The PDK used here is ASAP7 with modified .lib files: the timing, capacitance and power values were changed, while the .lef, .gds and wire RC files are unchanged. All results below are for the modified .lib, and differ from what the original PDK gives.

## src/rtl/mem_write_arbiter_pkg.sv

```systemverilog
// ============================================================================
// mem_write_arbiter_pkg: shared widths, FIFO/output entry struct, saturating add
// Rev 1.0
// ============================================================================
`default_nettype none

package mem_write_arbiter_pkg;

  localparam int REG_WIDTH          = 32;
  localparam int DEF_MEM_ADDR_WIDTH = 16;

  // Address field is sized at the package default; narrower top-level
  // address widths are zero-extended into it.
  typedef struct packed {
    logic [DEF_MEM_ADDR_WIDTH-1:0] addr;
    logic [REG_WIDTH-1:0]          data;
  } mem_write_s;

  function automatic logic [15:0] sat_add16(input logic [15:0] a, input logic [4:0] b);
    logic [16:0] sum;
    sum = {1'b0, a} + 17'(b);
    return sum[16] ? 16'hFFFF : sum[15:0];
  endfunction

endpackage

`default_nettype wire

```

## src/rtl/mem_write_arbiter_write_fifo.sv

```systemverilog
// ============================================================================
// write_fifo: single-core write-request FIFO, power-of-two depth
// Rev 1.0
// ============================================================================
`default_nettype none

module write_fifo
  import mem_write_arbiter_pkg::*;
#(
  parameter int DEPTH = 2,
  parameter int CNT_W = $clog2(DEPTH + 1)
) (
  input  logic             clk_i,
  input  logic             reset_ni,
  input  logic             push_i,
  input  mem_write_s       data_i,
  input  logic             pop_i,
  output mem_write_s       data_o,
  output logic             full_o,
  output logic             empty_o,
  output logic [CNT_W-1:0] count_o
);

  localparam int PTR_W = $clog2(DEPTH);

  mem_write_s       mem_q [DEPTH];
  logic [PTR_W-1:0] wr_ptr_q, wr_ptr_d;
  logic [PTR_W-1:0] rd_ptr_q, rd_ptr_d;
  logic [CNT_W-1:0] cnt_q, cnt_d;
  logic             do_push, do_pop;

  assign full_o  = (cnt_q == CNT_W'(DEPTH));
  assign empty_o = (cnt_q == '0);
  assign count_o = cnt_q;
  assign data_o  = mem_q[rd_ptr_q];

  // Full is judged on the registered count, so a same-cycle pop never frees a slot for a push.
  assign do_push = push_i & ~full_o;
  assign do_pop  = pop_i & ~empty_o;

  always_comb begin
    wr_ptr_d = wr_ptr_q;
    rd_ptr_d = rd_ptr_q;
    cnt_d    = cnt_q;
    if (do_push) wr_ptr_d = wr_ptr_q + PTR_W'(1);
    if (do_pop)  rd_ptr_d = rd_ptr_q + PTR_W'(1);
    case ({do_push, do_pop})
      2'b10:   cnt_d = cnt_q + CNT_W'(1);
      2'b01:   cnt_d = cnt_q - CNT_W'(1);
      default: cnt_d = cnt_q;
    endcase
  end

  always_ff @(posedge clk_i or negedge reset_ni) begin
    if (!reset_ni) begin
      wr_ptr_q <= '0;
      rd_ptr_q <= '0;
      cnt_q    <= '0;
    end else begin
      wr_ptr_q <= wr_ptr_d;
      rd_ptr_q <= rd_ptr_d;
      cnt_q    <= cnt_d;
    end
  end

  always_ff @(posedge clk_i) begin
    if (do_push) mem_q[wr_ptr_q] <= data_i;
  end

endmodule

`default_nettype wire

```

## src/rtl/mem_write_arbiter.sv

```systemverilog
// ============================================================================
// mem_write_arbiter: per-core FIFOs drained round-robin into one memory write port
// Rev 1.0 -- optional drop counter enabled by MEM_WRITE_ARB_DROP_CNT_EN
// ============================================================================
`default_nettype none

module mem_write_arbiter
  import mem_write_arbiter_pkg::*;
#(
  parameter int NUM_CORES      = 4,
  parameter int MEM_ADDR_WIDTH = DEF_MEM_ADDR_WIDTH,
  parameter int FIFO_DEPTH     = 2
) (
  input  logic                                     clk_i,
  input  logic                                     reset_ni,
  input  logic [NUM_CORES-1:0]                     req_valid_i,
  input  logic [NUM_CORES-1:0][MEM_ADDR_WIDTH-1:0] req_addr_i,
  input  logic [NUM_CORES-1:0][REG_WIDTH-1:0]      req_data_i,
  output logic [NUM_CORES-1:0]                     stall_o,
  output logic                                     mem_valid_o,
  output logic [MEM_ADDR_WIDTH-1:0]                mem_addr_o,
  output logic [REG_WIDTH-1:0]                     mem_data_o,
  input  logic                                     mem_ready_i,
  output logic [NUM_CORES-1:0]                     grant_o,
  output logic [15:0]                              drop_cnt_o
);

  localparam int CNT_W = $clog2(FIFO_DEPTH + 1);
  localparam int RR_W  = $clog2(NUM_CORES);

  mem_write_s                  fifo_head [NUM_CORES];
  logic [NUM_CORES-1:0]        fifo_empty;
  logic [NUM_CORES-1:0][CNT_W-1:0] fifo_cnt;
  logic [NUM_CORES-1:0]        fifo_pop;
`ifdef MEM_WRITE_ARB_DROP_CNT_EN
  logic [NUM_CORES-1:0]        fifo_full;
`endif

  logic                 out_valid_q, out_valid_d;
  mem_write_s           out_q, out_d;
  logic [NUM_CORES-1:0] grant_q, grant_d;
  logic [RR_W-1:0]      rr_q, rr_d;
  logic                 load;
  logic                 arb_found;
  logic [RR_W-1:0]      arb_winner;
  logic [RR_W:0]        arb_idx;

  for (genvar c = 0; c < NUM_CORES; c++) begin : g_fifo
    mem_write_s entry;
    assign entry.addr = DEF_MEM_ADDR_WIDTH'(req_addr_i[c]);
    assign entry.data = req_data_i[c];

    write_fifo #(
      .DEPTH (FIFO_DEPTH),
      .CNT_W (CNT_W)
    ) u_fifo (
      .clk_i    (clk_i),
      .reset_ni (reset_ni),
      .push_i   (req_valid_i[c]),
      .data_i   (entry),
      .pop_i    (fifo_pop[c]),
      .data_o   (fifo_head[c]),
`ifdef MEM_WRITE_ARB_DROP_CNT_EN
      .full_o   (fifo_full[c]),
`else
      .full_o   (),
`endif
      .empty_o  (fifo_empty[c]),
      .count_o  (fifo_cnt[c])
    );

    // One slot of slack covers a write the core already has in flight.
    assign stall_o[c] = (fifo_cnt[c] >= CNT_W'(FIFO_DEPTH - 1));
  end

  assign load = ~out_valid_q | mem_ready_i;

  // First non-empty FIFO at or after rr_q, wrapping modulo NUM_CORES.
  always_comb begin
    arb_found  = 1'b0;
    arb_winner = '0;
    arb_idx    = '0;
    for (int i = 0; i < NUM_CORES; i++) begin
      arb_idx = {1'b0, rr_q} + (RR_W + 1)'(i);
      if (arb_idx >= (RR_W + 1)'(NUM_CORES)) arb_idx = arb_idx - (RR_W + 1)'(NUM_CORES);
      if (!arb_found && !fifo_empty[arb_idx[RR_W-1:0]]) begin
        arb_found  = 1'b1;
        arb_winner = arb_idx[RR_W-1:0];
      end
    end
  end

  always_comb begin
    fifo_pop    = '0;
    out_valid_d = out_valid_q;
    out_d       = out_q;
    grant_d     = grant_q;
    rr_d        = rr_q;
    if (load) begin
      if (arb_found) begin
        fifo_pop[arb_winner] = 1'b1;
        out_valid_d          = 1'b1;
        out_d                = fifo_head[arb_winner];
        grant_d              = '0;
        grant_d[arb_winner]  = 1'b1;
        rr_d = (arb_winner == RR_W'(NUM_CORES - 1)) ? '0 : arb_winner + RR_W'(1);
      end else begin
        out_valid_d = 1'b0;
        grant_d     = '0;
      end
    end
  end

  always_ff @(posedge clk_i or negedge reset_ni) begin
    if (!reset_ni) begin
      out_valid_q <= 1'b0;
      out_q       <= '0;
      grant_q     <= '0;
      rr_q        <= '0;
    end else begin
      out_valid_q <= out_valid_d;
      out_q       <= out_d;
      grant_q     <= grant_d;
      rr_q        <= rr_d;
    end
  end

  assign mem_valid_o = out_valid_q;
  assign mem_addr_o  = MEM_ADDR_WIDTH'(out_q.addr);
  assign mem_data_o  = out_q.data;
  assign grant_o     = grant_q;

`ifdef MEM_WRITE_ARB_DROP_CNT_EN
  logic [NUM_CORES-1:0] drop_vec;
  logic [4:0]           drop_num;
  logic [15:0]          drop_cnt_q, drop_cnt_d;

  assign drop_vec = req_valid_i & fifo_full;

  always_comb begin
    drop_num = '0;
    for (int c = 0; c < NUM_CORES; c++) drop_num = drop_num + 5'(drop_vec[c]);
    drop_cnt_d = sat_add16(drop_cnt_q, drop_num);
  end

  always_ff @(posedge clk_i or negedge reset_ni) begin
    if (!reset_ni) drop_cnt_q <= '0;
    else           drop_cnt_q <= drop_cnt_d;
  end

  assign drop_cnt_o = drop_cnt_q;
`else
  assign drop_cnt_o = '0;
`endif

endmodule

`default_nettype wire
```

## config.mk

```make
export PLATFORM = asap7
export DESIGN_NAME = mem_write_arbiter
export DESIGN_NICKNAME = d
export VERILOG_FILES = /design/src/rtl/mem_write_arbiter_pkg.sv /design/src/rtl/mem_write_arbiter_write_fifo.sv /design/src/rtl/mem_write_arbiter.sv
export SDC_FILE = /design/constraint.sdc
export NUM_CORES = 1
export LEC_CHECK = 0
export ABC_AREA = 1
export BUFFER_PORTS_ARGS = -buffer_cell BUFx3_ASAP7_75t_R
export CAP_MARGIN = 10
export CORE_UTILIZATION = 55
export CORNER = TC
export DETAILED_ROUTE_END_ITERATION = 10
export PLACE_DENSITY_LB_ADDON = 0.08
export SKIP_CTS_REPAIR_TIMING = 1
export SYNTH_ARGS = -nofsm -noshare
export SYNTH_HDL_FRONTEND = slang
export SYNTH_HIERARCHICAL = 1
export SYNTH_MINIMUM_KEEP_SIZE = 0
export SYNTH_SLANG_ARGS = --single-unit
export TC_NLDM_LIB_FILES = /design/modified/asap7sc7p5t_AO_RVT_TT_nldm_211120.lib /design/modified/asap7sc7p5t_INVBUF_RVT_TT_nldm_220122.lib /design/modified/asap7sc7p5t_OA_RVT_TT_nldm_211120.lib /design/modified/asap7sc7p5t_SIMPLE_RVT_TT_nldm_211120.lib /design/modified/asap7sc7p5t_SEQ_RVT_TT_nldm_220123.lib
export TNS_END_PERCENT = 100
```

## constraint.sdc

```tcl
# times in ps, capacitances in fF
create_clock -name clk_i -period 810 [get_ports clk_i]
set_clock_uncertainty 15 [all_clocks]
set_input_delay 0 -clock clk_i [delete_from_list [all_inputs] [get_ports clk_i]]
set_output_delay 0 -clock clk_i [all_outputs]
set_load 1 [all_outputs]
```

## asap7_excerpts/config.mk

```make
# Excerpt of asap7/config.mk
# The design's config.mk overrides what is set with ?=.
export DONT_USE_CELLS          = *x1p*_ASAP7* *xp*_ASAP7*
export DONT_USE_CELLS          += SDF* ICG*
export IO_PLACER_H             ?= M4
export IO_PLACER_V             ?= M5
export PLACE_DENSITY ?= 0.60
export MIN_ROUTING_LAYER       ?= M2
export MIN_CLK_ROUTING_LAYER   ?= M4
export MAX_ROUTING_LAYER       ?= M7
```

## asap7_excerpts/tech.lef

```lef
# Excerpt of asap7/lef/asap7_tech_1x_201209.lef
LAYER M1
  TYPE ROUTING ;
  DIRECTION VERTICAL ;
  PITCH 0.036 ;
  WIDTH 0.018 ;
END M1
LAYER M2
  TYPE ROUTING ;
  DIRECTION HORIZONTAL ;
  WIDTH 0.018 ;
  PITCH 0.045 0.036 ;
END M2
LAYER M3
  TYPE ROUTING ;
  DIRECTION VERTICAL ;
  PITCH 0.036 ;
  WIDTH 0.018 ;
END M3
LAYER M4
  TYPE ROUTING ;
  DIRECTION HORIZONTAL ;
  PITCH 0.048 ;
  WIDTH 0.024 ;
END M4
LAYER M5
  TYPE ROUTING ;
  DIRECTION VERTICAL ;
  PITCH 0.048 ;
  WIDTH 0.024 ;
END M5
LAYER M6
  TYPE ROUTING ;
  DIRECTION HORIZONTAL ;
  PITCH 0.064 ;
  WIDTH 0.032 ;
END M6
LAYER M7
  TYPE ROUTING ;
  DIRECTION VERTICAL ;
  PITCH 0.064 ;
  WIDTH 0.032 ;
  TYPE ROUTING ;
  DIRECTION VERTICAL ;
END M7
# Excerpt of asap7/lef/asap7sc7p5t_28_R_1x_220121a.lef
SITE asap7sc7p5t
  CLASS CORE ;
  SIZE 0.054 BY 0.270 ;
END asap7sc7p5t
```

## asap7_excerpts/setRC.tcl

```tcl
# Excerpt of asap7/setRC.tcl
# kohm/um and fF/um, for estimates until the routed wires are extracted.
set_layer_rc -layer M2 -resistance 4.62311E-02 -capacitance 1.84542E-01
set_layer_rc -layer M3 -resistance 3.63251E-02 -capacitance 1.53955E-01
set_layer_rc -layer M4 -resistance 2.03083E-02 -capacitance 1.89434E-01
set_layer_rc -layer M5 -resistance 1.93005E-02 -capacitance 1.71593E-01
set_layer_rc -layer M6 -resistance 1.18619E-02 -capacitance 1.76146E-01
set_layer_rc -layer M7 -resistance 1.25311E-02 -capacitance 1.47030E-01
set_wire_rc -signal -resistance 3.23151E-02 -capacitance 1.73323E-01
set_wire_rc -clock -resistance 5.13971E-02 -capacitance 1.44549E-01
```

## asap7_excerpts/modified/cells.lib

```liberty
/* modified .lib (not the original values) */
/* An excerpt, not the whole library; the values are the modified ones that the flow read. Cells:
   for some kinds of gate, the type with the most total area after synthesis of run 1. It also
   covers part of the worst setup path after layout of run 1. Delay tables are given for some arcs
   of that path, cut to the rows and columns near its slews and loads. Of an arc's conditions, only
   those that set its delay on the path are kept. Further tables are examples, with their first few
   index points only. All files have the units and conditions of the first. Other cells, attributes
   and tables are omitted. */
/* /design/modified/asap7sc7p5t_AO_RVT_TT_nldm_211120.lib (modified) */
library (asap7sc7p5t_AO_RVT_TT_nldm_211120) {
  delay_model : table_lookup;
  capacitive_load_unit (1,ff);
  leakage_power_unit : "1pW";
  time_unit : "1ps";
  voltage_unit : "1V";
  nom_voltage : 0.7;
  lu_table_template (delay_template_7x7_x1) {
    variable_1 : input_net_transition;
    variable_2 : total_output_net_capacitance;
  }
  cell (AO21x1_ASAP7_75t_R) {
    area : 0.08748;
    leakage_power () {
      value : 89.7864;
    }
    pin (Y) {
      direction : output;
      function : "(A1 * A2) + (B)";
      max_capacitance : 46.08;
      timing () {
        related_pin : "B";
        timing_sense : positive_unate;
        timing_type : combinational;
        when : "(!A1 * A2)";
        cell_fall (delay_template_7x7_x1) {
          index_1 ("40, 80, 160");
          index_2 ("0.72, 1.44, 2.88");
          values ( \
            "38.7819, 42.9806, 50.1602", \
            "47.0997, 51.4931, 58.8981", \
            "59.1085, 63.816, 71.5214" \
          );
        }
      }
    }
    pin (A1) {
      direction : input;
      capacitance : 0.617188;
      rise_capacitance : 0.617188;
      fall_capacitance : 0.607702;
    }
    pin (A2) {
      direction : input;
      capacitance : 0.632722;
      rise_capacitance : 0.632722;
      fall_capacitance : 0.632267;
    }
    pin (B) {
      direction : input;
      capacitance : 0.633518;
      rise_capacitance : 0.626606;
      fall_capacitance : 0.633518;
    }
  }
}
/* /design/modified/asap7sc7p5t_INVBUF_RVT_TT_nldm_220122.lib (modified) */
library (asap7sc7p5t_INVBUF_RVT_TT_nldm_211120) {
  lu_table_template (delay_template_7x7_x1) {
    variable_1 : input_net_transition;
    variable_2 : total_output_net_capacitance;
  }
  power_lut_template (power_template_7x7_x1) {
    variable_1 : input_transition_time;
    variable_2 : total_output_net_capacitance;
  }
  cell (BUFx2_ASAP7_75t_R) {
    area : 0.0729;
    leakage_power () {
      value : 106.412;
    }
    pin (Y) {
      direction : output;
      function : "A";
      max_capacitance : 92.16;
      timing () {
        related_pin : "A";
        timing_sense : positive_unate;
        timing_type : combinational;
        cell_rise (delay_template_7x7_x1) {
          index_1 ("5, 10");
          index_2 ("1.44, 2.88");
          values ( \
            "27.4226, 32.7915", \
            "30.3011, 35.5573" \
          );
        }
      }
    }
    pin (A) {
      direction : input;
      capacitance : 0.764019;
      rise_capacitance : 0.764019;
      fall_capacitance : 0.763949;
    }
  }
  cell (INVx1_ASAP7_75t_R) {
    area : 0.04374;
    leakage_power () {
      value : 46.5545;
    }
    pin (Y) {
      direction : output;
      function : "!A";
      max_capacitance : 46.08;
      timing () {
        related_pin : "A";
        timing_sense : negative_unate;
        timing_type : combinational;
        cell_fall (delay_template_7x7_x1) {
          index_1 ("20, 40, 80, 160");
          index_2 ("2.88, 5.76");
          values ( \
            "24.4743, 36.837", \
            "32.6957, 46.6152", \
            "44.1515, 62.6995", \
            "59.0061, 84.7586" \
          );
        }
      }
      internal_power () {
        related_pin : "A";
        rise_power (power_template_7x7_x1) {
          index_1 ("5, 10");
          index_2 ("0.72, 1.44");
          values ( \
            "0.230994, 0.237038", \
            "0.22085, 0.226552" \
          );
        }
      }
    }
    pin (A) {
      direction : input;
      capacitance : 0.700519;
      rise_capacitance : 0.700519;
      fall_capacitance : 0.700201;
    }
  }
}
/* /design/modified/asap7sc7p5t_OA_RVT_TT_nldm_211120.lib (modified) */
library (asap7sc7p5t_OA_RVT_TT_nldm_211120) {
  lu_table_template (delay_template_7x7_x1) {
    variable_1 : input_net_transition;
    variable_2 : total_output_net_capacitance;
  }
  power_lut_template (power_template_7x7_x1) {
    variable_1 : input_transition_time;
    variable_2 : total_output_net_capacitance;
  }
  cell (OAI21x1_ASAP7_75t_R) {
    area : 0.11664;
    leakage_power () {
      value : 85.4519;
    }
    pin (Y) {
      direction : output;
      function : "(!A1 * !A2) + (!B)";
      max_capacitance : 46.08;
      timing () {
        related_pin : "A2";
        timing_sense : negative_unate;
        timing_type : combinational;
        cell_rise (delay_template_7x7_x1) {
          index_1 ("40, 80");
          index_2 ("11.52, 23.04");
          values ( \
            "62.4517, 107.467", \
            "73.3213, 118.338" \
          );
        }
      }
      internal_power () {
        related_pin : "B";
        when : "(!A1 * A2)";
        rise_power (power_template_7x7_x1) {
          index_1 ("5, 10, 20");
          index_2 ("0.72, 1.44");
          values ( \
            "0.459022, 0.463952", \
            "0.445651, 0.45458", \
            "0.439841, 0.44245" \
          );
        }
      }
    }
    pin (A1) {
      direction : input;
      capacitance : 1.57961;
      rise_capacitance : 1.57961;
      fall_capacitance : 1.55781;
    }
    pin (A2) {
      direction : input;
      capacitance : 1.35255;
      rise_capacitance : 1.35255;
      fall_capacitance : 1.35244;
    }
    pin (B) {
      direction : input;
      capacitance : 1.77598;
      rise_capacitance : 1.77294;
      fall_capacitance : 1.77598;
    }
  }
}
/* /design/modified/asap7sc7p5t_SIMPLE_RVT_TT_nldm_211120.lib (modified) */
library (asap7sc7p5t_SIMPLE_RVT_TT_nldm_211120) {
  lu_table_template (delay_template_7x7_x1) {
    variable_1 : input_net_transition;
    variable_2 : total_output_net_capacitance;
  }
  cell (AND2x2_ASAP7_75t_R) {
    area : 0.08748;
    leakage_power () {
      value : 161.769;
    }
    pin (Y) {
      direction : output;
      function : "(A * B)";
      max_capacitance : 92.16;
      timing () {
        related_pin : "A";
        timing_sense : positive_unate;
        timing_type : combinational;
        cell_rise (delay_template_7x7_x1) {
          index_1 ("5, 10, 20");
          index_2 ("1.44, 2.88, 5.76");
          values ( \
            "28.6475, 33.9301, 43.1081", \
            "30.4333, 35.6999, 44.9132", \
            "33.8367, 39.0943, 48.2841" \
          );
        }
      }
    }
    pin (A) {
      direction : input;
      capacitance : 0.512326;
      rise_capacitance : 0.512326;
      fall_capacitance : 0.498309;
    }
    pin (B) {
      direction : input;
      capacitance : 0.557901;
      rise_capacitance : 0.557586;
      fall_capacitance : 0.557901;
    }
  }
  cell (NAND2x2_ASAP7_75t_R) {
    area : 0.1458;
    pin (Y) {
      direction : output;
      function : "(!A) + (!B)";
      max_capacitance : 92.16;
      timing () {
        related_pin : "B";
        timing_sense : negative_unate;
        timing_type : combinational;
        cell_fall (delay_template_7x7_x1) {
          index_1 ("80, 160, 320");
          index_2 ("5.76, 11.52, 23.04");
          values ( \
            "38.2661, 55.0201, 79.8773", \
            "49.1559, 71.9144, 105.422", \
            "60.9481, 92.2506, 138.623" \
          );
        }
      }
    }
    pin (A) {
      direction : input;
      capacitance : 2.53711;
      rise_capacitance : 2.53711;
      fall_capacitance : 2.43875;
    }
    pin (B) {
      direction : input;
      capacitance : 2.69217;
      rise_capacitance : 2.69034;
      fall_capacitance : 2.69217;
    }
  }
  cell (NAND3x1_ASAP7_75t_R) {
    area : 0.16038;
    leakage_power () {
      value : 108.797;
    }
    pin (Y) {
      direction : output;
      function : "(!A) + (!B) + (!C)";
      max_capacitance : 46.08;
    }
    pin (A) {
      direction : input;
      capacitance : 1.70753;
      rise_capacitance : 1.70609;
      fall_capacitance : 1.70753;
    }
    pin (B) {
      direction : input;
      capacitance : 1.66364;
      rise_capacitance : 1.66364;
      fall_capacitance : 1.59346;
    }
    pin (C) {
      direction : input;
      capacitance : 1.59456;
      rise_capacitance : 1.59456;
      fall_capacitance : 1.51776;
    }
  }
  cell (NOR2x1_ASAP7_75t_R) {
    area : 0.08748;
    leakage_power () {
      value : 41.852;
    }
    pin (Y) {
      direction : output;
      function : "(!A * !B)";
      max_capacitance : 46.08;
      timing () {
        related_pin : "B";
        timing_sense : negative_unate;
        timing_type : combinational;
        cell_rise (delay_template_7x7_x1) {
          index_1 ("40, 80");
          index_2 ("1.44, 2.88, 5.76");
          values ( \
            "27.7629, 37.8904, 53.6483", \
            "35.8469, 49.3691, 70.5416" \
          );
        }
      }
    }
    pin (A) {
      direction : input;
      capacitance : 1.38188;
      rise_capacitance : 1.32997;
      fall_capacitance : 1.38188;
    }
    pin (B) {
      direction : input;
      capacitance : 1.40371;
      rise_capacitance : 1.40371;
      fall_capacitance : 1.4003;
    }
  }
  cell (OR3x1_ASAP7_75t_R) {
    area : 0.08748;
    leakage_power () {
      value : 58.284;
    }
    pin (Y) {
      direction : output;
      function : "(A) + (B) + (C)";
      max_capacitance : 46.08;
      timing () {
        related_pin : "A";
        timing_sense : positive_unate;
        timing_type : combinational;
        cell_rise (delay_template_7x7_x1) {
          index_1 ("5, 10");
          index_2 ("0.72, 1.44, 2.88");
          values ( \
            "15.4335, 18.9834, 25.7296", \
            "17.3773, 20.9205, 27.6774" \
          );
        }
      }
    }
    pin (A) {
      direction : input;
      capacitance : 0.561934;
      rise_capacitance : 0.561934;
      fall_capacitance : 0.559941;
    }
    pin (B) {
      direction : input;
      capacitance : 0.525409;
      rise_capacitance : 0.514656;
      fall_capacitance : 0.525409;
    }
    pin (C) {
      direction : input;
      capacitance : 0.525681;
      rise_capacitance : 0.513924;
      fall_capacitance : 0.525681;
    }
  }
  cell (TIEHIx1_ASAP7_75t_R) {
    area : 0.04374;
    leakage_power () {
      value : 0.719003;
    }
    pin (H) {
      direction : output;
      function : "1";
    }
  }
  cell (XOR2x2_ASAP7_75t_R) {
    area : 0.16038;
    leakage_power () {
      value : 186.65;
    }
    pin (Y) {
      direction : output;
      function : "(A * !B) + (!A * B)";
      max_capacitance : 92.16;
      timing () {
        related_pin : "A";
        timing_sense : negative_unate;
        timing_type : combinational;
        when : "B";
        cell_rise (delay_template_7x7_x1) {
          index_1 ("20, 40");
          index_2 ("1.44, 2.88");
          values ( \
            "44.4649, 48.9821", \
            "50.6826, 55.2449" \
          );
        }
      }
    }
    pin (A) {
      direction : input;
      capacitance : 0.884004;
      rise_capacitance : 0.805581;
      fall_capacitance : 0.884004;
    }
    pin (B) {
      direction : input;
      capacitance : 0.93315;
      rise_capacitance : 0.93315;
      fall_capacitance : 0.925764;
    }
  }
}
/* /design/modified/asap7sc7p5t_SEQ_RVT_TT_nldm_220123.lib (modified) */
library (asap7sc7p5t_SEQ_RVT_TT_nldm_220123) {
  lu_table_template (delay_template_7x7) {
    variable_1 : input_net_transition;
    variable_2 : total_output_net_capacitance;
  }
  power_lut_template (passive_power_template_7x1) {
    variable_1 : input_transition_time;
  }
  cell (DFFASRHQNx1_ASAP7_75t_R) {
    area : 0.37908;
    pin (QN) {
      direction : output;
      function : "IQN";
      max_capacitance : 46.08;
      timing () {
        related_pin : "CLK";
        timing_sense : non_unate;
        timing_type : rising_edge;
        cell_fall (delay_template_7x7) {
          index_1 ("20, 40");
          index_2 ("2.88, 5.76, 11.52");
          values ( \
            "121.474, 144.039, 180.363", \
            "130.996, 153.568, 189.917" \
          );
        }
      }
    }
    pin (CLK) {
      direction : input;
      capacitance : 0.648059;
      rise_capacitance : 0.648059;
      fall_capacitance : 0.645534;
    }
    pin (D) {
      direction : input;
      capacitance : 0.786351;
      rise_capacitance : 0.786351;
      fall_capacitance : 0.782257;
    }
    pin (RESETN) {
      direction : input;
      capacitance : 1.03571;
      rise_capacitance : 1.03571;
      fall_capacitance : 1.03225;
    }
    pin (SETN) {
      direction : input;
      capacitance : 1.51123;
      rise_capacitance : 1.50814;
      fall_capacitance : 1.51123;
    }
    ff (IQN,IQNN) {
      clear : "!SETN";
      clocked_on : "CLK";
      next_state : "!D";
      preset : "!RESETN";
    }
  }
  cell (DFFHQNx1_ASAP7_75t_R) {
    area : 0.2916;
    leakage_power () {
      value : 215.953;
    }
    pin (QN) {
      direction : output;
      function : "IQN";
      max_capacitance : 46.08;
    }
    pin (CLK) {
      direction : input;
      capacitance : 0.66463;
      rise_capacitance : 0.664254;
      fall_capacitance : 0.66463;
      internal_power () {
        when : "(!D * !QN)";
        fall_power (passive_power_template_7x1) {
          index_1 ("5, 10, 20");
          values ( \
            "0.602529, 0.598925, 0.592731" \
          );
        }
      }
    }
    pin (D) {
      direction : input;
      capacitance : 0.782351;
      rise_capacitance : 0.782351;
      fall_capacitance : 0.777988;
    }
    ff (IQN,IQNN) {
      clocked_on : "CLK";
      next_state : "!D";
    }
  }
}
```

(results with the modified .lib)
# The excerpt's cells in the synthesized netlist of run 1
[synth_cells_by_type]
columns = ["lib_cell", "n", "area_um2"]
rows = [
  ["DFFHQNx1", 384, 111.974],
  ["OAI21x1", 924, 107.775],
  ["INVx1", 674, 29.481],
  ["DFFASRHQNx1", 71, 26.915],
  ["AO21x1", 212, 18.546],
  ["NOR2x1", 208, 18.196],
  ["NAND3x1", 85, 13.632],
  ["BUFx2", 156, 11.372],
  ["NAND2x2", 11, 1.604],
  ["XOR2x2", 9, 1.443],
  ["AND2x2", 10, 0.875],
  ["OR3x1", 7, 0.612],
  ["TIEHIx1", 5, 0.219],
  ["types not in the excerpt (18)", 330, 36.348],
  ["all cells", 3086, 378.993],
]

# Worst setup path after layout of run 1, arc by arc
# Loads are pin plus wire capacitance. Wire resistance can move a delay away from a plain table lookup.
[layout_path_start]
path_type = "reg2reg"
launch_clk_at_ps = 179.9
[layout_arcs]
columns = ["lib_cell", "arc", "edges", "input_wire_delay_ps", "input_transition_ps", "fanout", "output_load_fF", "arc_delay_ps", "out_arrival_ps"]
rows = [
  ["DFFASRHQNx1", "CLK to QN", "rise to fall", 0.0, 36.7, 7, 9.13, 172.8, 352.7],
  ["INVx1", "A to Y", "fall to rise", 0.7, 137.3, 4, 6.58, 96.8, 450.2],
  ["OAI21x1", "B to Y", "rise to fall", 0.9, 119.1, 1, 2.54, 36.1, 487.2],
  ["NAND2x2", "A to Y", "fall to rise", 0.2, 42.3, 4, 4.71, 38.3, 525.7],
  ["NAND3x1", "A to Y", "rise to fall", 0.3, 44.3, 4, 4.87, 38.3, 564.3],
  ["OAI21x1", "A2 to Y", "fall to rise", 0.3, 53.7, 5, 14.13, 75.8, 640.4],
  ["NAND2x2", "B to Y", "rise to fall", 1.2, 136.2, 5, 6.29, 47.6, 689.2],
  ["INVx1", "A to Y", "fall to rise", 0.4, 62.0, 2, 2.39, 40.9, 730.5],
  ["NAND2x1", "B to Y", "rise to fall", 0.4, 48.8, 2, 2.48, 28.8, 759.6],
  ["NOR2x1", "B to Y", "fall to rise", 0.3, 43.2, 4, 3.05, 39.7, 799.6],
  ["INVx1", "A to Y", "rise to fall", 0.2, 65.5, 3, 3.68, 44.5, 844.4],
  ["AO21x1", "B to Y", "fall to fall", 0.2, 53.6, 1, 1.24, 44.6, 889.2],
  ["XOR2x2", "A to Y", "fall to rise", 0.2, 20.5, 1, 0.85, 42.7, 932.2],
]
[layout_path_end]
arrival_ps = 932.2
t_required_ps = 952.6
path_slack_ps = 20.4

(results with the modified .lib)
==> impl_metrics.py, run 1 <==
metrics = {
    "outcome": {
        "status": "finished, violations left",
        "failed_checks": "hold timing",
    },
    "sta": {
        "max_freq_mhz": 1270,
        "final_max_slew_viol_count": 0,
        "slew_headroom_pct": 17.8,
        "finalSetupTns_ps": 0,
        "layout_min_cycle_time_ps": 790,
        "holdWs_ps": -175,
        "period_share_pct": 97.5,
        "finalSetupViolations": 0,
        "rsz0062_at_grt": "false",
        "timing_hold_violations_final": 313,
        "worstMarginPinSlew_ps": 263,
    },
    "detailed_routing": {
        "detail-route-antenna-nets": 0,
        "drt-m2-wl_mm": 3.47,
        "num_vias": 29455,
        "routedWlPerCell_um": 2.32,
        "drtIter0Drc": 425,
        "routed-wl-m4_mm": 1.01,
        "route.m3.wl_mm": 5.05,
        "dr.pass1.iters": 6,
        "viasPerCell": 6.95,
        "wl_mm": 9.81,
        "drc": 0,
        "topRoutingLayerUsed": "M5",
    },
    "global_routing": {
        "grt-ovfl-total": 0,
        "grt_pass1_wl_mm": 13.3,
        "grt_max_degree": 66,
        "grt_pass1_vias": 23838,
        "grt_usage_pct": 13.2,
    },
    "cts": {
        "path_clk_slew_ps": 42,
        "tritoncts": "done",
        "cts_buffer_depth": 3,
        "insertion_delay_ps": 186,
        "htree_levels": 1,
        "numCtsBuffers": 23,
        "clkSinkCount": 455,
        "clockRootBuffer": "BUFx8",
    },
    "worst_setup_path": {
        "end_kind": "flop",
        "crit_path_max_incr_delay_ps": 173,
        "crit_fanout": 7,
        "slowest_stage": "DFFASRHQNx1",
        "cp_data_required_time_ps": 953,
        "critPathKind": "flop to flop",
        "critPathMostFrequentCell": "INVx1",
        "cp-start-kind": "flop",
        "timing.critical_path.arrival_ps": 932,
        "path_cells": "INVx1 > OAI21x1 > NAND2x2 > NAND3x1 > OAI21x1 > NAND2x2 > INVx1 > NAND2x1 > NOR2x1 > INVx1 > AO21x1 > XOR2x2",
        "worst-path-buf-inv": 3,
        "cpLargestDelayFamily": "simple AND/OR/NAND/NOR gates",
    },
    "floorplanning": {
        "die-area_um2": 797,
        "io_pins": 272,
        "initial_core_util_pct": 55.8,
        "core_area_um2": 679,
        "die_y_um": 28.2,
        "std_cell_rows": 96,
        "die_w_um": 28.2,
    },
    "job": {
        "drv_cap": 0,
    },
    "placement": {
        "placed_cells": 3485,
        "gp_congestion": 0.598,
        "hpwl_mm": 6.69,
        "port_buffers": 255,
    },
    "min_path": {
        "hp-class": "primary input to flop",
    },
    "power": {
        "cellLeakagePower_nw": 284,
        "peakVddDrop_uv": 6360,
        "p_per_area_nw_per_um2": 13100,
    },
    "synth": {
        "avgSynthCellArea_um2": 0.123,
        "netlist_instances": 3082,
        "ys_warn_count": 36,
        "synthesis.area_um2": 379,
    },
    "cells_and_area": {
        "drive_gt1_share_pct": 28.9,
        "fill_cells": 3388,
        "fin_nets": 4179,
        "final_cells": 4237,
        "area_growth_pct": 21.9,
        "diodes": 0,
    },
}
-- metal layers --
| metal | track usage (%) | up-vias |
|---|---|---|
| M1 | - | 11386 |
| M2 | 31.6 | 16180 |
| M3 | 27.2 | 1665 |
| M4 | 3.33 | 224 |
| M5 | 2.33 | 0 |
| M6 | 0 | 0 |
| M7 | 0 | - |
-- tightest hold or removal path, stage by stage --
cell,delay (ps)
BUFx3,23
INVx1,23
OAI21x1,13
-- area by class of cell --
class | count | area, µm² | area share [%]
timing repair buffer | 1038 | 84.6 | 18.3
tap | 241 | 7.03 | 1.52
clock buffer | 27 | 7.33 | 1.59
multi-input combinational | 1685 | 187 | 40.6
inverter | 690 | 30.8 | 6.67
tie | 87 | 3.81 | 0.824
clock inverter | 14 | 1.84 | 0.398
sequential | 455 | 139 | 30.1
-- power by group --
| group | internal (mW) | leakage [nW] | switching [mW] |
|---|---|---|---|
| clock | 0.278 | 10.2 | 0.310 |
| sequential | 1.30 | 94.0 | 0.200 |
| combinational | 1.55 | 180 | 2.42 |
-- through the flow --
step	total power [mW]	utilization (%)	worst slack, ps	cell area, µm²
3_5_place_dp	5.24	59.0	31.8	400
3_3_place_gp	5.20	59.0	43.2	400
2_1_floorplan	4.84	-	120	382
5_1_grt	6.23	68.0	7.43	462
4_1_cts	5.79	60.3	16.5	410
6_report	6.06	68.0	20.4	462
-- state kept, by name, indices dropped and copies added, names as in the netlist --
register	cells
g_fifo.u_fifo/wr_ptr_q	4
grant_o	4
g_fifo.u_fifo/rd_ptr_q	4
g_fifo.u_fifo/mem_q	384
g_fifo.u_fifo/count_o	8
mem_addr_o	16
mem_valid_o	1
mem_data_o	32
rr_q	2
-- path summary, 6_finish.rpt --
kind                                                            to                                    start  slack (ps)  cells after the start
max in group asynchronous                mem_data_o[4]$_DFFE_PN0P_                                 reset_ni         687                      8
max                          g_fifo[1].u_fifo/rd_ptr_q$_DFFE_PN0P_                      rr_q[1]$_DFFE_PN0P_          20                     12
min in group asynchronous    g_fifo[1].u_fifo/wr_ptr_q$_DFFE_PN0P_                                 reset_ni           6                      8
min reg2reg                g_fifo[0].u_fifo/mem_q[0][37]$_DFFE_PP_  g_fifo[0].u_fifo/mem_q[0][37]$_DFFE_PP_          83                      3
max reg2reg                  g_fifo[1].u_fifo/rd_ptr_q$_DFFE_PN0P_                      rr_q[1]$_DFFE_PN0P_          20                     12
min                        g_fifo[1].u_fifo/mem_q[0][37]$_DFFE_PP_                           req_addr_i[21]        -175                      3
-- cells in the final DEF, fill, tap and decap left out, types with 7 or more instances in the layout --
cell type,instances
AND2x2,10
AO21x1,212
AOI21x1,85
BUFx16f,20
BUFx2,706
BUFx3,289
BUFx6f,37
DFFASRHQNx1,71
DFFHQNx1,384
INVx1,675
INVx2,14
NAND2x1,93
NAND2x2,11
NAND3x1,85
NOR2x1,204
NOR3x1,12
OA21x2,8
OA31x2,12
OAI21x1,924
OR3x1,7
TIEHIx1,71
TIELOx1,16
XOR2x2,9
No activity file was read; power rests on OpenSTA's default activity.
==> inputs of run 2 (changes only) <==
--- a/config.mk
+++ b/config.mk
@@ -8,7 +8,7 @@
 export ABC_AREA = 1
 export BUFFER_PORTS_ARGS = -buffer_cell BUFx3_ASAP7_75t_R
 export CAP_MARGIN = 10
-export CORE_UTILIZATION = 55
+export CORE_UTILIZATION = 35
 export CORNER = TC
 export DETAILED_ROUTE_END_ITERATION = 10
 export PLACE_DENSITY_LB_ADDON = 0.08
(results with the modified .lib)
==> run 2 against run 1 <==
Net effect: the flow finishes with violations (hold timing, slew limit); cell count grew 1.8%; register-to-register slack improved by 10 ps; fmax rose by 1.3%; critical path depth decreased by 2; sequential share of layout area fell by 0.22 points; first-iteration DRC count shrank 14%; die area up 53%; clock power is 4.9% higher; combinational power about the same; global-route usage down 3.3 points; critical path type unchanged; largest power group unchanged.
==> impl_metrics.py, run 2 (synthesized netlist as in run 1, its figures left out) <==
metrics = {
    "outcome": {
        "status": "finished, violations left",
        "failed_checks": "hold timing, slew limit",
    },
    "cts": {
        "numCtsBuffers": 24,
        "htree_levels": 1,
        "clkSinkCount": 455,
        "path_clk_slew_ps": 37,
        "cts_buffer_depth": 3,
        "clockRootBuffer": "BUFx8",
        "tritoncts": "done",
        "insertion_delay_ps": 194,
    },
    "cells_and_area": {
        "largest_reg_flops": 384,
        "fill_cells": 5574,
        "diodes": 0,
        "drive_gt1_share_pct": 29.1,
        "top_register": "g_fifo.u_fifo/mem_q",
        "fin_nets": 4192,
        "mostFrequentLayoutCells": "924 x OAI21x1, 718 x BUFx2, 678 x INVx1",
        "final_common_cell": "OAI21x1",
        "area_growth_pct": 22.8,
    },
    "sta": {
        "rsz0062_at_grt": "false",
        "timing_hold_violations_final": 313,
        "holdWs_ps": -181,
        "worstMarginPinSlew_ps": 350,
        "layout_min_cycle_time_ps": 779,
        "finalSetupTns_ps": 0,
        "period_share_pct": 96.2,
        "slew_headroom_pct": -9.29,
        "setup_slack_ps": 30.7,
        "finalSetupViolations": 0,
        "max_freq_mhz": 1280,
        "final_max_slew_viol_count": 52,
    },
    "min_path": {
        "hp-class": "primary input to flop",
        "hold_depth": 3,
        "min_from": "req_data_i[79]",
        "worstHoldEndpoint": "g_fifo[2].u_fifo/mem_q[1][15]$_DFFE_PP_",
    },
    "worst_setup_path": {
        "critPathKind": "flop to flop",
        "end_kind": "flop",
        "r2r_end": "mem_data_o[13]$_DFFE_PN0P_",
        "timing.rr.start": "rr_q[1]$_DFFE_PN0P_",
        "rr_worst_depth": 10,
        "crit_fanout": 51,
        "cp_data_required_time_ps": 939,
        "timing.critical_path.arrival_ps": 909,
        "r2r_slack_ps": 31,
        "cp-start-kind": "flop",
    },
    "detailed_routing": {
        "routedWlPerCell_um": 2.50,
        "wl_mm": 10.8,
        "routed-wl-m4_um": 653,
        "detail-route-antenna-nets": 0,
        "drt-m2-wl_mm": 4.43,
        "drc": 0,
        "viasPerCell": 6.72,
        "drtIter0Drc": 366,
        "dr.pass1.iters": 4,
        "route.m3.wl_mm": 5.43,
        "num_vias": 28968,
    },
    "global_routing": {
        "grt-ovfl-total": 0,
        "grt_max_degree": 98,
        "grt_pass1_vias": 23426,
        "grt_pass1_wl_mm": 14.8,
        "grt_usage_pct": 9.91,
    },
    "job": {
        "drv_cap": 0,
    },
    "floorplanning": {
        "die_w_um": 34.9,
        "core_area_um2": 1070,
        "initial_core_util_pct": 35.3,
        "io_pins": 272,
        "die_y_um": 34.9,
        "std_cell_rows": 121,
        "die-area_um2": 1220,
    },
    "power": {
        "peakVddDrop_uv": 8800,
        "cellLeakagePower_nw": 286,
        "p_per_area_nw_per_um2": 13100,
    },
    "placement": {
        "hpwl_mm": 7.56,
        "port_buffers": 255,
        "preCtsSetupSlack_ps": 53.9,
        "gp_congestion": 0.570,
    },
}
[run 2: how the worst max path moves through the flow]
stage | cells after the start | from | endpoint | slack, ps
after floorplan | 14 | g_fifo[3].u_fifo/count_o[1]$_DFFE_PN0P_ | g_fifo[1].u_fifo/rd_ptr_q$_DFFE_PN0P_ | 120
after global placement | 12 | rr_q[1]$_DFFE_PN0P_ | g_fifo[1].u_fifo/rd_ptr_q$_DFFE_PN0P_ | 62
after detailed placement | 12 | rr_q[1]$_DFFE_PN0P_ | g_fifo[1].u_fifo/rd_ptr_q$_DFFE_PN0P_ | 54
after CTS | 12 | rr_q[1]$_DFFE_PN0P_ | g_fifo[1].u_fifo/rd_ptr_q$_DFFE_PN0P_ | 43
after global routing | 10 | rr_q[1]$_DFFE_PN0P_ | mem_data_o[12]$_DFFE_PN0P_ | 8
final | 10 | rr_q[1]$_DFFE_PN0P_ | mem_data_o[13]$_DFFE_PN0P_ | 31
[run 2: through the flow]
step	instances	hold slack (ps)	util [%]	power, mW	cell area (µm²)
floorplan	3163	-50.6	-	4.84	382
global placement	3550	-0.439	37.6	5.29	403
detailed placement	3550	-0.402	37.6	5.31	403
CTS	3593	-215	38.4	5.91	412
global route	4313	-191	43.4	6.32	465
finish	4313	-181	43.4	6.11	465
[run 2: cell type report]
cell class,count,area [µm²],area share (%)
Multi-Input combinational cell,1685,187,40.3
Sequential cell,455,139,29.9
Timing Repair Buffer,1050,86.2,18.5
Inverter,690,30.8,6.62
Tap cell,303,8.84,1.90
Clock buffer,28,8.16,1.76
Tie cell,87,3.81,0.818
Clock inverter,15,1.04,0.223
[run 2: routing by layer]
layer	track usage (%)	up-vias	share of wire, %
M7	0	-	0
M6	0	0	0.019
M5	1.70	2	2.3
M4	1.58	194	6.1
M3	20.1	1159	50
M2	24.7	16200	41
M1	-	11413	-
[run 2: critical path: stages (launching register included)]
cell and delay (ps):
DFFASRHQNx1 173, INVx1 95, OAI21x1 36, NAND2x2 38, NAND3x1 38, OAI21x1 73, BUFx24 105, NAND3x1 47
AOI21x1 35, OAI21x1 17, NAND2x1 24
[run 2: power breakdown]
part           internal, mW  switching (mW)  total, mW
clock                 0.305           0.312      0.617
combinational          1.55            2.44       4.00
sequential             1.30           0.195       1.50
total                  3.16            2.95       6.11
==> inputs of run 3 (changes only) <==
--- a/config.mk
+++ b/config.mk
@@ -6,7 +6,7 @@
 export NUM_CORES = 1
 export LEC_CHECK = 0
 export ABC_AREA = 1
-export BUFFER_PORTS_ARGS = -buffer_cell BUFx3_ASAP7_75t_R
+export BUFFER_PORTS_ARGS = -buffer_cell BUFx2_ASAP7_75t_R
 export CAP_MARGIN = 10
 export CORE_UTILIZATION = 35
 export CORNER = TC
(results with the modified .lib)
==> run 3 against run 2 <==
Net effect: hold slack better by 0.15 ps; the run ends with hold timing unresolved; critical path type unchanged; core utilization fell by 0.18 points; critical path depth is 3 higher; sequential power hardly changed; combinational power about the same; clock power rose by 5.2%; register-to-register slack got worse by 2 ps; first-iteration DRC count rose by 6.6%; largest cell class unchanged; cell count up 0.21%.
==> impl_metrics.py, run 3 (synthesized netlist as in run 1, its figures left out) <==
metrics = {
    "cells_and_area": {
        "diodes": 0,
        "fin_util_pct": 43.2,
        "final_common_cell": "BUFx2",
        "final_cells": 4322,
        "drive_gt1_share_pct": 29.3,
        "fin_nets": 4200,
        "area_growth_pct": 22.3,
        "mostFrequentLayoutCells": "974 x BUFx2, 924 x OAI21x1, 675 x INVx1",
        "top_register": "g_fifo.u_fifo/mem_q",
        "largest_reg_flops": 384,
    },
    "global_routing": {
        "grt_use_m3_pct": 20.6,
        "grtUsagem4_pct": 1.57,
        "grt_usage_pct": 10.0,
        "grt_max_degree": 98,
        "m2_usage_pct": 25.0,
        "grt_pass1_wl_mm": 14.9,
        "grt_pass1_vias": 23468,
        "grt-ovfl-total": 0,
        "grt-busiest-layer": "M2",
    },
    "floorplanning": {
        "io_pins": 272,
        "initial_core_util_pct": 35.3,
        "die-area_um2": 1220,
        "std_cell_rows": 121,
        "core_area_um2": 1070,
        "die_w_um": 34.9,
        "die_y_um": 34.9,
    },
    "worst_setup_path": {
        "end_kind": "flop",
        "cp_data_required_time_ps": 941,
        "cp-start-kind": "flop",
        "timing.critical_path.arrival_ps": 912,
        "r2r_slack_ps": 29,
        "critPathKind": "flop to flop",
        "crit_fanout": 49,
    },
    "min_path": {
        "hp-class": "primary input to flop",
    },
    "placement": {
        "gp_congestion": 0.567,
        "preCtsSetupSlack_ps": 45.7,
        "port_buffers": 255,
        "placed_cells": 3546,
        "hpwl_mm": 7.63,
    },
    "detailed_routing": {
        "wl_mm": 10.9,
        "routedWlPerCell_um": 2.51,
        "drc": 0,
        "dr.pass1.iters": 4,
        "viasPerCell": 6.76,
        "num_vias": 29202,
        "drtIter0Drc": 390,
        "detail-route-antenna-nets": 0,
    },
    "cts": {
        "tritoncts": "done",
        "insertion_delay_ps": 192,
        "numCtsBuffers": 24,
        "cts_buffer_depth": 3,
        "path_clk_slew_ps": 39,
        "clkSinkCount": 455,
        "clockRootBuffer": "BUFx8",
        "htree_levels": 1,
    },
    "sta": {
        "holdWs_ps": -181,
        "max_freq_mhz": 1280,
        "finalSetupTns_ps": 0,
        "layout_min_cycle_time_ps": 781,
        "setup_slack_ps": 29.1,
        "timing_hold_violations_final": 363,
        "period_share_pct": 96.4,
        "slew_headroom_pct": 18.9,
        "rsz0062_at_grt": "false",
        "final_max_slew_viol_count": 0,
        "worstMarginPinSlew_ps": 260,
        "finalSetupViolations": 0,
    },
    "power": {
        "p_clk_share_pct": 10.5,
        "total_power_mw": 6.16,
        "peakVddDrop_uv": 10500,
        "switching_share_pct": 48.2,
        "switchingPower_mw": 2.97,
        "seq_power_share_pct": 24.3,
        "p_per_area_nw_per_um2": 13300,
        "internal_power_mw": 3.19,
        "cellLeakagePower_nw": 281,
        "combPwrFrac_pct": 65.1,
    },
    "outcome": {
        "failed_checks": "hold timing",
        "status": "finished, violations left",
    },
    "job": {
        "drv_cap": 0,
    },
}
run 3: cell count changes in the layout (fill, tap and decap cells not counted), moves of 3 or more:
| cell | previous run | this run |
|---|---|---|
| BUFx3 | 290 | 41 |
| BUFx2 | 718 | 974 |
| BUFx24 | 8 | 11 |
| INVx1 | 678 | 675 |
| BUFx6f | 32 | 29 |
run 3: layout make-up:
| cell class | count | area [µm²] |
|---|---|---|
| tap | 303 | 8.84 |
| timing repair inverter | 1 | 0.0875 |
| timing repair buffer | 1057 | 83.3 |
| inverter | 690 | 30.8 |
| clock buffer | 28 | 8.57 |
| fill | 5502 | 609 |
| sequential | 455 | 139 |
| multi-input combinational | 1685 | 187 |
| tie | 87 | 3.81 |
| clock inverter | 16 | 1.49 |
run 3: final timing paths:
check / startpoint / endpoint / cells after the start
worst max-delay path: rr_q[0]$_DFFE_PN0P_ / mem_addr_o[3]$_DFFE_PN0P_ / 13
worst min-delay path: req_data_i[45] / g_fifo[1].u_fifo/mem_q[1][13]$_DFFE_PP_ / 3
worst max register to register: rr_q[0]$_DFFE_PN0P_ / mem_addr_o[3]$_DFFE_PN0P_ / 13
worst min register to register: g_fifo[3].u_fifo/mem_q[0][13]$_DFFE_PP_ / g_fifo[3].u_fifo/mem_q[0][13]$_DFFE_PP_ / 3
max in group asynchronous: reset_ni / mem_data_o[23]$_DFFE_PN0P_ / 9
min in group asynchronous: reset_ni / g_fifo[3].u_fifo/wr_ptr_q$_DFFE_PN0P_ / 9
run 3: critical path, stage by stage, from the launching register on:
cell,delay (ps)
DFFASRHQNx1,115
BUFx4f,74
AND2x2,61
OAI21x1,22
NAND2x1,29
NAND3x1,54
OAI21x1,39
INVx8,36
BUFx24,64
BUFx24,67
OAI21x1,27
AOI21x1,26
OAI21x1,18
NAND2x1,25
run 3: per-stage QoR:
step,area [µm²],hold slack (ps)
after detailed placement,399,1.42
after CTS,409,-217
after global routing,463,-186
after global placement,399,2.20
final,463,-181
after floorplan,382,-50.6
run 3: power by group through the flow:
| stage | Combinational [mW] | Clock (mW) | Sequential [mW] |
|---|---|---|---|
| CTS | 3.75 | 0.656 | 1.50 |
| detailed placement | 3.75 | 0 | 1.54 |
| finish | 4.01 | 0.649 | 1.50 |
| global placement | 3.72 | 0 | 1.53 |
| global route | 4.17 | 0.675 | 1.51 |
| floorplan | 3.32 | 0 | 1.52 |
run 3: metal layers:
layer,wire (µm),vias up
M3,5480,1161
M4,583,189
M1,-,11430
M5,222,0
M6,0,0
M7,0,-
M2,4580,16422
